[config.mk]
export PLATFORM = ihp-sg13g2
export DESIGN_NAME = iterative_divider
export DESIGN_NICKNAME = d
export VERILOG_FILES = /design/src/rtl/div_pkg.sv /design/src/rtl/div_restoring_step.sv /design/src/rtl/iterative_divider.sv
export SDC_FILE = /design/constraint.sdc
export NUM_CORES = 1
export LEC_CHECK = 0
export BUFFER_PORTS_ARGS = -buffer_cell sg13g2_buf_1
export CORE_ASPECT_RATIO = 0.9
export CORE_MARGIN = 17
export CORE_UTILIZATION = 28
export DETAILED_ROUTE_END_ITERATION = 10
export PLACE_DENSITY = 0.53
export SYNTH_ARGS = -nofsm -noshare
export SYNTH_HDL_FRONTEND = slang
export SYNTH_HIERARCHICAL = 1
export SYNTH_SLANG_ARGS = --single-unit
[constraint.sdc]
create_clock -name clk -period 2.42 [get_ports clk]
set_clock_uncertainty 0.05 [all_clocks]
set_input_delay 0.484 -clock clk [delete_from_list [all_inputs] [get_ports clk]]
set_output_delay 0.484 -clock clk [all_outputs]
set_load 0.005 [all_outputs]
[src/rtl/div_pkg.sv]
`default_nettype none
// ============================================================================
//  Module      : div_pkg
//  Description : Shared types and constants for the iterative divider slice.
//                divOp_t     - RV M-extension divide opcode (op[1]=remainder,
//                              op[0]=unsigned)
//                divState_t  - control FSM state encoding
//                c_all_ones  - divide-by-zero quotient pattern (widest case)
//                most_neg()  - most-negative two's-complement value of a
//                              given width, zero-extended to c_max_width
//  Revision    : 1.0 - initial release
// ============================================================================
package div_pkg;

    typedef enum logic [1:0] {
        DIV  = 2'b00,
        DIVU = 2'b01,
        REM  = 2'b10,
        REMU = 2'b11
    } divOp_t;

    typedef enum logic [1:0] {
        IDLE = 2'b00,
        RUN  = 2'b01,
        FIX  = 2'b10,
        DONE = 2'b11
    } divState_t;

    localparam int c_max_width = 64;

    localparam logic [c_max_width-1:0] c_all_ones = '1;

    function automatic logic [c_max_width-1:0] most_neg(input int width);
        return {{(c_max_width-1){1'b0}}, 1'b1} << (width - 1);
    endfunction

endpackage
`default_nettype wire

[src/rtl/div_restoring_step.sv]
`default_nettype none
// ============================================================================
//  Module      : div_restoring_step
//  Description : One radix-2 restoring division step (pure combinational).
//                {rem, quo} is shifted left by one, the divisor is trial-
//                subtracted from the shifted remainder, and the difference is
//                kept (quotient LSB = 1) when it is non-negative.
//  Ports       : rem_in   [BIT_COUNT:0]   partial remainder
//                quo_in   [BIT_COUNT-1:0] partial quotient / dividend bits
//                divisor  [BIT_COUNT-1:0] magnitude of divisor
//                rem_out  [BIT_COUNT:0]   next partial remainder
//                quo_out  [BIT_COUNT-1:0] next partial quotient
//  Revision    : 1.0 - initial release
// ============================================================================
module div_restoring_step #(
    parameter int BIT_COUNT = 32
) (
    input  logic [BIT_COUNT:0]   rem_in,
    input  logic [BIT_COUNT-1:0] quo_in,
    input  logic [BIT_COUNT-1:0] divisor,
    output logic [BIT_COUNT:0]   rem_out,
    output logic [BIT_COUNT-1:0] quo_out
);

    logic [BIT_COUNT:0]   w_shifted;
    logic [BIT_COUNT+1:0] w_diff;
    logic                 w_nonneg;
    logic                 w_unused;

    // The partial remainder is always below the divisor, so its top bit is
    // zero on entry and the shifted value fits in BIT_COUNT+1 bits. One extra
    // bit on the difference carries the borrow.
    assign w_shifted = {rem_in[BIT_COUNT-1:0], quo_in[BIT_COUNT-1]};
    assign w_diff    = {1'b0, w_shifted} - {2'b00, divisor};
    assign w_nonneg  = ~w_diff[BIT_COUNT+1];

    assign rem_out   = w_nonneg ? w_diff[BIT_COUNT:0] : w_shifted;
    assign quo_out   = {quo_in[BIT_COUNT-2:0], w_nonneg};

    assign w_unused  = rem_in[BIT_COUNT];

endmodule
`default_nettype wire

[src/rtl/iterative_divider.sv]
`default_nettype none
// ============================================================================
//  Module      : iterative_divider
//  Description : Multi-cycle radix-2 restoring divider for RV DIV/DIVU/REM/
//                REMU. BIT_COUNT RUN cycles plus one FIX cycle for normal
//                operands; divide-by-zero and signed overflow finish directly.
//  Ports       : clk     - clock, rising edge
//                reset   - asynchronous reset, active low
//                start   - request, accepted when start && ready && !flush
//                op      - 00 DIV, 01 DIVU, 10 REM, 11 REMU
//                Rs1/Rs2 - dividend / divisor, sampled at accept
//                flush   - abort, returns to IDLE on the next edge
//                ready   - IDLE or DONE
//                busy    - RUN or FIX
//                done    - one-cycle pulse in DONE
//                Result  - quotient or remainder, held until the next DONE
//  Revision    : 1.0 - initial release
// ============================================================================
module iterative_divider
    import div_pkg::*;
#(
    parameter int BIT_COUNT = 32
) (
    input  logic                 clk,
    input  logic                 reset,
    input  logic                 start,
    input  logic [1:0]           op,
    input  logic [BIT_COUNT-1:0] Rs1,
    input  logic [BIT_COUNT-1:0] Rs2,
    input  logic                 flush,
    output logic                 ready,
    output logic                 busy,
    output logic                 done,
    output logic [BIT_COUNT-1:0] Result
);

    localparam int                     c_cnt_w         = $clog2(BIT_COUNT);
    localparam logic [c_max_width-1:0] c_most_neg_wide = most_neg(BIT_COUNT);
    localparam logic [BIT_COUNT-1:0]   c_most_neg      = c_most_neg_wide[BIT_COUNT-1:0];
    localparam logic [BIT_COUNT-1:0]   c_ones          = c_all_ones[BIT_COUNT-1:0];

    divState_t              r_state;
    divOp_t                 r_op;
    logic                   r_neg_q;
    logic                   r_neg_r;
    logic [BIT_COUNT:0]     r_rem;
    logic [BIT_COUNT-1:0]   r_quo;
    logic [BIT_COUNT-1:0]   r_div;
    logic [c_cnt_w-1:0]     r_cnt;
    logic [BIT_COUNT-1:0]   r_result;

    divOp_t                 w_op;
    logic                   w_signed;
    logic                   w_is_rem;
    logic                   w_a_neg;
    logic                   w_b_neg;
    logic                   w_div_zero;
    logic                   w_overflow;
    logic [BIT_COUNT-1:0]   w_special;
    logic [BIT_COUNT:0]     w_next_rem;
    logic [BIT_COUNT-1:0]   w_next_quo;
    logic [BIT_COUNT-1:0]   w_quo_fixed;
    logic [BIT_COUNT-1:0]   w_rem_fixed;

    // ------------------------------------------------------------------
    // Operand decode at accept time
    // ------------------------------------------------------------------
    assign w_op       = divOp_t'(op);
    assign w_signed   = (w_op == DIV) || (w_op == REM);
    assign w_is_rem   = (w_op == REM) || (w_op == REMU);
    assign w_a_neg    = w_signed && Rs1[BIT_COUNT-1];
    assign w_b_neg    = w_signed && Rs2[BIT_COUNT-1];
    assign w_div_zero = (Rs2 == '0);
    assign w_overflow = w_signed && (Rs1 == c_most_neg) && (Rs2 == c_ones);

    always_comb begin
        w_special = '0;
        if (w_div_zero) begin
            w_special = w_is_rem ? Rs1 : c_ones;
        end else if (w_overflow) begin
            w_special = w_is_rem ? '0 : Rs1;
        end
    end

    // ------------------------------------------------------------------
    // Datapath: single restoring step iterated by the FSM
    // ------------------------------------------------------------------
    div_restoring_step #(
        .BIT_COUNT (BIT_COUNT)
    ) u_step (
        .rem_in    (r_rem),
        .quo_in    (r_quo),
        .divisor   (r_div),
        .rem_out   (w_next_rem),
        .quo_out   (w_next_quo)
    );

    assign w_quo_fixed = r_neg_q ? -r_quo : r_quo;
    assign w_rem_fixed = r_neg_r ? -r_rem[BIT_COUNT-1:0] : r_rem[BIT_COUNT-1:0];

    // ------------------------------------------------------------------
    // Control FSM
    // ------------------------------------------------------------------
    always_ff @(posedge clk or negedge reset) begin
        if (!reset) begin
            r_state  <= IDLE;
            r_op     <= DIV;
            r_neg_q  <= 1'b0;
            r_neg_r  <= 1'b0;
            r_rem    <= '0;
            r_quo    <= '0;
            r_div    <= '0;
            r_cnt    <= '0;
            r_result <= '0;
        end else if (flush) begin
            r_state  <= IDLE;
        end else begin
            case (r_state)
                IDLE, DONE: begin
                    if (start) begin
                        r_op    <= w_op;
                        r_neg_q <= w_a_neg ^ w_b_neg;
                        r_neg_r <= w_a_neg;
                        r_rem   <= '0;
                        r_quo   <= w_a_neg ? -Rs1 : Rs1;
                        r_div   <= w_b_neg ? -Rs2 : Rs2;
                        r_cnt   <= c_cnt_w'(BIT_COUNT - 1);
                        if (w_div_zero || w_overflow) begin
                            r_result <= w_special;
                            r_state  <= DONE;
                        end else begin
                            r_state  <= RUN;
                        end
                    end else begin
                        r_state <= IDLE;
                    end
                end
                RUN: begin
                    r_rem <= w_next_rem;
                    r_quo <= w_next_quo;
                    if (r_cnt == '0) begin
                        r_state <= FIX;
                    end else begin
                        r_cnt <= r_cnt - 1'b1;
                    end
                end
                FIX: begin
                    r_result <= ((r_op == REM) || (r_op == REMU)) ? w_rem_fixed : w_quo_fixed;
                    r_state  <= DONE;
                end
                default: begin
                    r_state <= IDLE;
                end
            endcase
        end
    end

    // Status flags are pure decodes of the state register, so an
    // asynchronous reset is reflected on them immediately.
    assign ready  = (r_state == IDLE) || (r_state == DONE);
    assign busy   = (r_state == RUN)  || (r_state == FIX);
    assign done   = (r_state == DONE);
    assign Result = r_result;

endmodule
`default_nettype wire

[ihp-sg13g2_excerpts/config.mk]
# From ihp-sg13g2/config.mk (excerpt)
# The design's config.mk overrides what is set with ?=.
export DONT_USE_CELLS += \
sg13g2_lgcp_1 \
sg13g2_sighold \
sg13g2_slgcp_1 \
sg13g2_dfrbp_2
export CORE_MARGIN ?= 17.5
export PLACE_DENSITY ?= 0.65
export MIN_ROUTING_LAYER    ?= Metal2
export MAX_ROUTING_LAYER    ?= Metal5
[ihp-sg13g2_excerpts/tech.lef]
# From ihp-sg13g2/lef/sg13g2_tech.lef (excerpt)
LAYER Metal2
  TYPE ROUTING ;
  DIRECTION VERTICAL ;
  PITCH 0.48 ;
  WIDTH 0.20 ;
END Metal2
LAYER Metal3
  TYPE ROUTING ;
  DIRECTION HORIZONTAL ;
  PITCH 0.42 ;
  WIDTH 0.20 ;
END Metal3
LAYER Metal4
  TYPE ROUTING ;
  DIRECTION VERTICAL ;
  PITCH 0.48 ;
  WIDTH 0.20 ;
END Metal4
LAYER Metal5
  TYPE ROUTING ;
  DIRECTION HORIZONTAL ;
  PITCH 0.42 ;
  WIDTH 0.20 ;
END Metal5
# From ihp-sg13g2/lef/sg13g2_stdcell.lef (excerpt)
SITE CoreSite
  CLASS CORE ;
  SIZE 0.48 BY 3.78 ;
END CoreSite
[ihp-sg13g2_excerpts/setRC.tcl]
# From ihp-sg13g2/setRC.tcl (excerpt)
# Resistance in kohm and capacitance in pF, per um of wire. Final timing uses extracted values instead.
set_layer_rc -layer Metal2 -resistance 2.53519E-03 -capacitance 1.69121E-04
set_layer_rc -layer Metal3 -resistance 1.54329E-03 -capacitance 1.82832E-04
set_layer_rc -layer Metal4 -resistance 6.31424E-04 -capacitance 1.66454E-04
set_layer_rc -layer Metal5 -resistance 6.84051E-04 -capacitance 8.57431E-05
set_wire_rc -signal -resistance 2.07259E-03 -capacitance 1.73072E-04
set_wire_rc -clock -resistance 2.48603E-03 -capacitance 1.44812E-04
[ihp-sg13g2_excerpts/cells.lib]
/* Excerpt of the cell library that the flow read, with its values unchanged. Cells: for some kinds
   of gate, the type with the most instances after synthesis (run 1). Some cells of the worst setup
   path after synthesis (run 1) are included. Some of that path's arcs have their delay table, with
   only the index points near the path's slews and loads. Where several tables fit an arc's edges,
   the slowest sets its delay; tables that set no delay on this path are left out. Other cells,
   attributes and tables are omitted. */
/* ihp-sg13g2/lib/sg13g2_stdcell_typ_1p20V_25C.lib */
library (sg13g2_stdcell_typ_1p20V_25C) {
  delay_model : table_lookup;
  capacitive_load_unit (1,pf);
  leakage_power_unit : "1pW";
  time_unit : "1ns";
  voltage_unit : "1V";
  nom_temperature : 25;
  nom_voltage : 1.2;
  operating_conditions (sg13g2_stdcell_typ_1p20V_25C) {
    process : 1;
    temperature : 25;
    voltage : 1.2;
  }
  lu_table_template (TIMING_DELAY_7x7ds1) {
    variable_1 : input_net_transition;
    variable_2 : total_output_net_capacitance;
  }
  cell (sg13g2_a21oi_1) {
    area : 9.072;
    pin (Y) {
      direction : "output";
      function : "!((A1*A2)+B1)";
      timing () {
        related_pin : "B1";
        timing_sense : negative_unate;
        timing_type : combinational;
        when : "(A1 * !A2)";
        cell_fall (TIMING_DELAY_7x7ds1) {
          index_1 ("0.0186, 0.0966, 0.174");
          index_2 ("0.001, 0.0234");
          values ( \
            "0.0222611, 0.0743531", \
            "0.0440485, 0.120523", \
            "0.0556424, 0.155019" \
          );
        }
      }
    }
    pin (A1) {
      direction : "input";
      capacitance : 0.00301392;
    }
    pin (A2) {
      direction : "input";
      capacitance : 0.00304949;
    }
    pin (B1) {
      direction : "input";
      capacitance : 0.00287829;
    }
  }
  cell (sg13g2_and2_1) {
    area : 9.072;
    pin (X) {
      direction : "output";
      function : "(A*B)";
      timing () {
        related_pin : "A";
        timing_sense : positive_unate;
        timing_type : combinational;
        cell_rise (TIMING_DELAY_7x7ds1) {
          index_1 ("0.0186, 0.0966, 0.174");
          index_2 ("0.001, 0.0234");
          values ( \
            "0.0662975, 0.135082", \
            "0.0984872, 0.168245", \
            "0.119611, 0.190195" \
          );
        }
      }
    }
    pin (A) {
      direction : "input";
      capacitance : 0.00254256;
    }
    pin (B) {
      direction : "input";
      capacitance : 0.00253612;
    }
  }
  cell (sg13g2_buf_8) {
    area : 23.5872;
    pin (X) {
      direction : "output";
      function : "A";
      timing () {
        related_pin : "A";
        timing_sense : positive_unate;
        timing_type : combinational;
        cell_fall (TIMING_DELAY_7x7ds1) {
          index_1 ("0.0186, 0.0966");
          index_2 ("0.001, 0.1872");
          values ( \
            "0.0630408, 0.128584", \
            "0.100198, 0.166951" \
          );
        }
      }
    }
    pin (A) {
      direction : "input";
      capacitance : 0.00856578;
    }
  }
  cell (sg13g2_dfrbpq_1) {
    area : 48.9888;
    cell_leakage_power : 510.516;
    pin (Q) {
      direction : "output";
      function : "IQ";
    }
    pin (CLK) {
      direction : "input";
      capacitance : 0.00276968;
    }
    pin (D) {
      direction : "input";
      capacitance : 0.00141962;
    }
    pin (RESET_B) {
      direction : "input";
      capacitance : 0.00508666;
    }
    ff (IQ,IQN) {
      clear : "RESET_B'";
      clocked_on : "CLK";
      next_state : "D";
    }
  }
  cell (sg13g2_nand2_1) {
    area : 7.2576;
    cell_leakage_power : 81.2456;
    pin (Y) {
      direction : "output";
      function : "!(A*B)";
    }
    pin (A) {
      direction : "input";
      capacitance : 0.00288593;
    }
    pin (B) {
      direction : "input";
      capacitance : 0.00297812;
    }
  }
  cell (sg13g2_nand3b_1) {
    area : 12.7008;
    pin (Y) {
      direction : "output";
      function : "!(!A_N*B*C)";
      timing () {
        related_pin : "C";
        timing_sense : negative_unate;
        timing_type : combinational;
        cell_fall (TIMING_DELAY_7x7ds1) {
          index_1 ("0.0186, 0.0966");
          index_2 ("0.001, 0.0234");
          values ( \
            "0.0602347, 0.196311", \
            "0.0852217, 0.226951" \
          );
        }
      }
    }
    pin (A_N) {
      direction : "input";
      capacitance : 0.00222256;
    }
    pin (B) {
      direction : "input";
      capacitance : 0.00297309;
    }
    pin (C) {
      direction : "input";
      capacitance : 0.00298984;
    }
  }
  cell (sg13g2_nor2_2) {
    area : 10.8864;
    pin (Y) {
      direction : "output";
      function : "!(A+B)";
      timing () {
        related_pin : "B";
        timing_sense : negative_unate;
        timing_type : combinational;
        cell_fall (TIMING_DELAY_7x7ds1) {
          index_1 ("0.0186, 0.0966, 0.174, 0.3294");
          index_2 ("0.001, 0.0234, 0.039, 0.0648");
          values ( \
            "0.0197571, 0.0476104, 0.0650549, 0.0937577", \
            "0.0386333, 0.0870498, 0.10944, 0.141944", \
            "0.0485818, 0.112864, 0.141504, 0.180362", \
            "0.060578, 0.150354, 0.188545, 0.239802" \
          );
        }
      }
    }
    pin (A) {
      direction : "input";
      capacitance : 0.00580332;
    }
    pin (B) {
      direction : "input";
      capacitance : 0.00560432;
    }
  }
  cell (sg13g2_o21ai_1) {
    area : 9.072;
    cell_leakage_power : 126.64;
    pin (Y) {
      direction : "output";
      function : "!((A1+A2)*B1)";
      timing () {
        related_pin : "A2";
        timing_sense : negative_unate;
        timing_type : combinational;
        cell_rise (TIMING_DELAY_7x7ds1) {
          index_1 ("0.0186, 0.0966, 0.174");
          index_2 ("0.001, 0.0234, 0.039");
          values ( \
            "0.0584838, 0.216364, 0.323736", \
            "0.0878974, 0.251992, 0.359716", \
            "0.108542, 0.286795, 0.394957" \
          );
        }
      }
    }
    pin (A1) {
      direction : "input";
      capacitance : 0.00337155;
    }
    pin (A2) {
      direction : "input";
      capacitance : 0.0033406;
    }
    pin (B1) {
      direction : "input";
      capacitance : 0.00320963;
    }
  }
}
Cells and area after synthesis (run 1), for the excerpt's cell types --
Instances and area:
- o21ai_1 | number 180, total area 1633.0 sq um
- nand2_1 | number 145, total area 1052.4 sq um
- dfrbpq_1 | number 139, total area 6809.4 sq um
- a21oi_1 | number 100, total area 907.2 sq um
- nor2_2 | number 30, total area 326.6 sq um
- and2_1 | number 20, total area 181.4 sq um
- nand3b_1 | number 12, total area 152.4 sq um
- buf_8 | number 7, total area 165.1 sq um
- other types (29) | number 902, total area 9354.4 sq um
- all cells | number 1535, total area 20581.9 sq um

Cell delays on the worst setup path before layout (run 1) --
Ideal clock, no wire load.
Start of the path: path type flip-flop to flip-flop, launch clock arrival 0.0000 ns
Arc by arc:
- dfrbpq_1 | timing arc CLK->Q, transitions rise->fall, input slew 0.0000 ns, load 0.0259 pF, arc delay 0.2057 ns, output arrival 0.2057 ns
- buf_8 | timing arc A->X, transitions fall->fall, input slew 0.0862 ns, load 0.0217 pF, arc delay 0.1026 ns, output arrival 0.3084 ns
- nor2b_1 | timing arc B_N->Y, transitions fall->fall, input slew 0.0260 ns, load 0.0087 pF, arc delay 0.0806 ns, output arrival 0.3890 ns
- nor4_2 | timing arc A->Y, transitions fall->rise, input slew 0.0429 ns, load 0.0054 pF, arc delay 0.1458 ns, output arrival 0.5348 ns
- and3_1 | timing arc A->X, transitions rise->rise, input slew 0.1097 ns, load 0.0062 pF, arc delay 0.1433 ns, output arrival 0.6781 ns
- nand3b_1 | timing arc C->Y, transitions rise->fall, input slew 0.0460 ns, load 0.0032 pF, arc delay 0.0823 ns, output arrival 0.7604 ns
- o21ai_1 | timing arc A2->Y, transitions fall->rise, input slew 0.0642 ns, load 0.0039 pF, arc delay 0.0963 ns, output arrival 0.8567 ns
- buf_4 | timing arc A->X, transitions rise->rise, input slew 0.0808 ns, load 0.0234 pF, arc delay 0.1227 ns, output arrival 0.9794 ns
- a21oi_2 | timing arc A1->Y, transitions rise->fall, input slew 0.0426 ns, load 0.0131 pF, arc delay 0.0716 ns, output arrival 1.0510 ns
- o21ai_1 | timing arc A1->Y, transitions fall->rise, input slew 0.0721 ns, load 0.0090 pF, arc delay 0.1430 ns, output arrival 1.1939 ns
- a221oi_1 | timing arc C1->Y, transitions rise->fall, input slew 0.1264 ns, load 0.0058 pF, arc delay 0.0730 ns, output arrival 1.2669 ns
- nor3_2 | timing arc A->Y, transitions fall->rise, input slew 0.0951 ns, load 0.0154 pF, arc delay 0.1594 ns, output arrival 1.4264 ns
- nor2_2 | timing arc B->Y, transitions rise->fall, input slew 0.1342 ns, load 0.0253 pF, arc delay 0.1026 ns, output arrival 1.5290 ns
- buf_8 | timing arc A->X, transitions fall->fall, input slew 0.0700 ns, load 0.0555 pF, arc delay 0.1069 ns, output arrival 1.6359 ns
- inv_1 | timing arc A->Y, transitions fall->rise, input slew 0.0375 ns, load 0.0023 pF, arc delay 0.0293 ns, output arrival 1.6652 ns
- buf_1 | timing arc A->X, transitions rise->rise, input slew 0.0217 ns, load 0.0025 pF, arc delay 0.0555 ns, output arrival 1.7208 ns
- and2_1 | timing arc A->X, transitions rise->rise, input slew 0.0211 ns, load 0.0030 pF, arc delay 0.0733 ns, output arrival 1.7941 ns
- a21oi_1 | timing arc B1->Y, transitions rise->fall, input slew 0.0272 ns, load 0.0032 pF, arc delay 0.0299 ns, output arrival 1.8240 ns
- o21ai_1 | timing arc A2->Y, transitions fall->rise, input slew 0.0526 ns, load 0.0014 pF, arc delay 0.0742 ns, output arrival 1.8982 ns
At the end point: data arrival time 1.8982 ns, required time 2.2417 ns, slack 0.3435 ns

==> impl_metrics.ini, run 1 <==
[power]
irDropWorstVdd_v = 0.0143
p_per_area_nw_per_um2 = 511
power_leakage_nw = 3130
total_power_mw = 12.1

[placed_design]
port-buffer-count = 104
dp_hpwl_um = 43700
gp_congestion = 0.509

[yosys]
synth_fp_nets = 1601
synth_cells = 1531
synth-warning-count = 4
syn_area_um2 = 20500
synth_area_per_cell_um2 = 13.4

[drt]
wl_per_cell_um = 30.9
drtIter0Drc = 607
via_per_inst = 6.42
vias = 11100
drc = 0
dr.pass1.iters = 4
final_antenna_net_count = 0
postRouteWirelength_um = 53400

[sta]
setup_viol = 0
relSlewSlack_pct = 79.0
fmax_mhz = 430
worstMarginPinSlew_ps = 527
fin_crit_ps = 2330
period_share_pct = 96.2
timing.final.hold_violations = 0
drv_fanout = 1
tns_ps = 0
drv_slew = 0

[global_routing]
gr-max-usage-layer = Metal2
antenna_found_initial = 0
metal4_usage_pct = 0.0276
use_metal3_pct = 13.8
grt_pass1_wl_um = 80700
grt_max_degree = 17
grt_pass1_vias = 11400
metal2_usage_pct = 16.4
gr-total-overflow = 0
globalRouteTotalUtil_pct = 7.49

[clocking]
cts_sinks = 138
cts.clk_slew.worst_paths_ps = 20
clk_latency_ps = 300
htree_levels = 5
cts-root-buf = buf_16
cts_tree = built
clock_tree.buffer_depth = 3
ctsHoldBuffers = 0
cts_buffers = 49

[die]
core_area_um2 = 72100
io_pins = 105
die_h_um = 291
tapCellCount = 0
initial_utilization_pct = 28.5
rows = 67
die_w_um = 319
die_area_um2 = 92800

[finish]
antenna_cells = 0
drive_above_1_share_pct = 6.99
num-fill-cells = 4856
syn_to_final_growth_pct = 15.5
nets = 1794

[worst_setup_path]
cp.arrival_ps = 2420
path_max_fanout = 8
critPathTopFamily = simple AND/OR/NAND/NOR gates
critPathMaxStageDelay_ps = 460
path_cells = buf_1, nand4_1, nor4_2, nand3_1, buf_2, nor3_2, nor3_1, buf_4, buf_2, nand2_1, nand4_1
critPathLaunchType = input pin
cp_slowest_cell = nand4_1
end_kind = flop
critPathRequiredTime_ps = 2510
crit_type = in -> reg
path_buf_inv = 4

[job]
drv_cap = 0

[run_status]
violations = max-fanout violations
status = finished, violations left

[min_path]
hold_path.class = reg -> reg
## layout by cell type (no fill, tap or decap), drive strengths merged
cell and count:
o21ai 180, nand4 21, buf 326, nand2b 51, a21oi 101, dfrbpq 138
nor2 125, a21o 22, nor2b 30, nand3b 12, nor3 50, nand2 145
mux2 17, nand3 26, a221oi 27, nor4 29, and2 19, xnor2 130
or4 12, or2 23, inv 115, xor2 54, or3 10, and4 2
and3 3, a22oi 64
## power breakdown
group	total (mW)	switching, mW	internal, mW
clock	4.01	1.06	2.94
combinational	3.75	2.21	1.54
sequential	4.34	0.458	3.89
## per-layer routing
layer / share of wire [%] / vias to the layer above / wire length (µm)
Metal5: 0 / - / 0
Metal4: 2.4 / 0 / 1270
Metal3: 51 / 225 / 27400
Metal2: 46 / 5198 / 24800
Metal1: - / 5688 / -
## worst paths after layout
kind                                  from    endpoint  cells after the start  slack [ps]
worst max-delay path               Rs2[10]  Result[25]                     11          90
worst min-delay path            Result[13]  Result[13]                      2         230
worst max register to register   r_div[13]   r_rem[10]                     15         140
worst min register to register  Result[13]  Result[13]                      2         230
max in group asynchronous            reset   Result[1]                      4        1180
min in group asynchronous            reset    r_quo[9]                      2         660
## worst reg2reg max path, delay by kind of cell, from the launching register on
kind	cells	stage delay, ps
AND/OR/NAND/NOR	8	1150
AO/OA/AOI/OAI	4	400
buffers and inverters	2	250
flip-flops	1	240
XOR/XNOR	1	100
## repair_timing
| item | 4_1_cts | 5_1_grt |
|---|---|---|
| endpoints found under the setup margin | 22 | 24 |
| gates resized for setup | 1 | 3 |
| setup buffers | 0 | 2 |
| endpoints found under the hold margin | 0 | 0 |
| pin swaps | 0 | 4 |
## state kept, by name, indices dropped and copies added (netlist names)
register / cells
r_op: 1
r_state: 2
r_rem: 32
r_neg_r: 1
r_cnt: 5
r_neg_q: 1
r_quo: 32
Result: 32
r_div: 32
## stage by stage
step                      util (%)  hold WS, ps  worst slack (ps)  cells  area, µm²
after floorplan                  -          210               362   1531      20500
after global placement        29.7          222              -511   1671      21400
after detailed placement      29.7          224              -458   1671      21400
after CTS                     32.8          229              89.6   1730      23700
after global routing          32.9          242             -15.8   1732      23700
final                         32.9          227              92.3   1732      23700
## area by class of cell
type	count	area [µm²]	share of cell area [%]
multi-input cells	1153	12000	50.6
clock buffers	49	2220	9.38
clock inverters	10	54.4	0.230
repair buffers	277	2090	8.84
flip-flops and latches	138	6760	28.5
inverters	105	572	2.41
(Power assumes the default switching activity.)
==> run 2, diff against run 1 <==
BUFFER_PORTS_ARGS = -buffer_cell sg13g2_buf_4   (was -buffer_cell sg13g2_buf_1)
PLACE_DENSITY = 0.55   (was 0.53)
clock period = 2.1 ns   (was 2.42 ns; I/O delays follow)
==> run 2 against run 1 <==
  * The flow still finishes with violations (max-fanout violations)
  * Sequential power increased by 14%
  * Worst setup slack got worse by 76 ps
  * Final cell count increased by 8.8%
  * Hold slack improved by 6.9 ps
  * Utilization increased by 3.2 points
  * Global-route usage increased by 0.25 points
  * Flip-flop and latch count unchanged
  * Largest cell class unchanged
  * Largest power group is now combinational logic
==> impl_metrics.ini, run 2 (same netlist as run 1, synthesis figures left out) <==
[worst_setup_path]
crit_path_start = r_rem[9]
path_buf_inv = 4
cp_slowest_cell = dfrbpq_2
critPathTopFamily = simple AND/OR/NAND/NOR gates
crit_type = reg -> reg
path_max_fanout = 4
critPathRequiredTime_ps = 2220
end_kind = flop
critPathLaunchType = flop
path_cells = nor2b_2, nor4_2, and3_1, nand3b_1, o21ai_1, buf_2, a21oi_2, buf_2, o21ai_1, buf_2, nand2_2, o21ai_1, xnor2_1, nor2_2, xor2_1, a22oi_1, inv_1
critPathMaxStageDelay_ps = 190
timing.rr.start = r_rem[9]
r2r_end = r_rem[30]
rrSetupSlack_ps = 20
cp.arrival_ps = 2210
ff2ff_path_depth = 17

[finish]
nets = 1947
final_cell_mix = buf_1 (277), o21ai_1 (180), nand2_1 (143)
drive_above_1_share_pct = 14.9
syn_to_final_growth_pct = 26.9
antenna_cells = 0
post-route-util_pct = 36.1
final_common_cell = buf_1

[sta]
timing.final.hold_violations = 0
relSlewSlack_pct = 81.8
fin_crit_ps = 2080
drv_slew = 0
setup_viol = 0
period_share_pct = 99.2
worstMarginPinSlew_ps = 455
drv_fanout = 1
fmax_mhz = 480
rsz0062_at_grt = true
fin_ws_ps = 16.8

[clocking]
ctsHoldBuffers = 0
cts_tree = built
cts_buffers = 49
htree_levels = 5
cts_sinks = 138
cts-root-buf = buf_16
clk_latency_ps = 290
clock_tree.buffer_depth = 3
cts.clk_slew.worst_paths_ps = 20

[drt]
wl_metal4_um = 1890
drc = 0
final_antenna_net_count = 0
vias = 11700
via_per_inst = 6.23
drtIter0Drc = 643
dr.pass1.iters = 5
wl_per_cell_um = 29.3
postRouteWirelength_um = 55200
drt-metal2-wl_um = 25600
route.metal3.wl_um = 27700

[die]
initial_utilization_pct = 28.5
die_area_um2 = 92800
die_w_um = 319
core_area_um2 = 72100
die_h_um = 291
rows = 67
tapCellCount = 0
io_pins = 105

[power]
clock_power_share_pct = 31.4
switching_power_mw = 4.47
total_power_mw = 14.7
p_per_area_nw_per_um2 = 565
power_leakage_nw = 3040
irDropWorstVdd_v = 0.0205
pwr-share-comb_pct = 34.9
switching_share_pct = 30.4
cellInternalPower_mw = 10.2
p_seq_share_pct = 33.7

[global_routing]
globalRouteTotalUtil_pct = 7.74
antenna_found_initial = 0
grt_pass1_wl_um = 83300
grt_pass1_vias = 11900
gr-total-overflow = 0
grt_max_degree = 17

[placed_design]
gp_congestion = 0.511
port-buffer-count = 104
dp_hpwl_um = 44700
dp_slack_ps = -434

[min_path]
hold_end = r_div[3]
min_from = r_div[3]
hold_path.class = reg -> reg
hold_path_depth = 2

[run_status]
violations = max-fanout violations
status = finished, violations left

[job]
drv_cap = 0
[run 2: cell count changes in the layout (fill, tap and decap cells not counted), moves of 4 or more]
| cell | before | now |
|---|---|---|
| buf_1 | 257 | 277 |
| buf_4 | 6 | 114 |
| nor3_2 | 5 | 10 |
| buf_16 | 49 | 53 |
| dfrbpq_1 | 138 | 132 |
| buf_2 | 13 | 25 |
| dfrbpq_2 | 0 | 6 |
| buf_8 | 1 | 10 |
| nor3_1 | 45 | 40 |
[run 2: per-stage QoR]
step	setup TNS (ps)	instance area (µm²)	hold slack (ps)	cells
finish	0	26000	234	1885
global route	-2400	26000	197	1885
CTS	0	25600	198	1871
detailed placement	-11710	23300	228	1811
global placement	-14740	23300	225	1811
floorplan	0	20500	210	1531
[run 2: layout make-up]
type / instances / area [µm²]
multi-input combinational: 1153 / 12100
clock buffer: 49 / 2220
timing repair buffer: 430 / 4310
fill: 4725 / 46100
sequential: 138 / 6770
inverter: 105 / 579
clock inverter: 10 / 54.4
[run 2: power groups by stage]
stage          Clock (mW)  Combinational, mW  Sequential [mW]
6_report             4.61               5.14             4.96
3_3_place_gp            0               4.79             4.96
4_1_cts              4.64               4.88             4.95
5_1_grt              4.79               5.64             5.03
2_1_floorplan           0               3.21             4.86
3_5_place_dp            0               4.84             4.97
[run 2: worst max-delay path by stage]
stage | end | cells past startpoint
final | r_rem[30] | 17
after global routing | r_rem[26] | 17
after CTS | r_rem[30] | 16
after detailed placement | Result[14] | 11
after global placement | Result[14] | 11
after floorplan | r_quo[0] | 18
[run 2: worst reg2reg max path, stage delays in order, from the launching register on]
cell      delay [ps]
dfrbpq_2         190
nor2b_2           90
nor4_2           170
and3_1           180
nand3b_1          90
o21ai_1          110
buf_2            120
a21oi_2           70
buf_2            100
o21ai_1           90
buf_2            120
nand2_2           60
o21ai_1          130
xnor2_1          130
nor2_2            50
xor2_1           100
a22oi_1           90
inv_1             40
[run 2: timing repair]
| item | CTS | global route |
|---|---|---|
| setup buffers | 1 | 14 |
| pin swaps | 1 | 69 |
| resized for setup | 1 | 45 |
| endpoints found under the setup margin | 30 | 38 |
[run 2: routing by layer]
| metal | up-vias | track usage [%] | share of wire (%) |
|---|---|---|---|
| Metal4 | 6 | 0.110 | 3.4 |
| Metal2 | 5439 | 16.9 | 46 |
| Metal3 | 283 | 14.2 | 50 |
| Metal5 | - | 0 | 0.027 |
| Metal1 | 6013 | - | - |
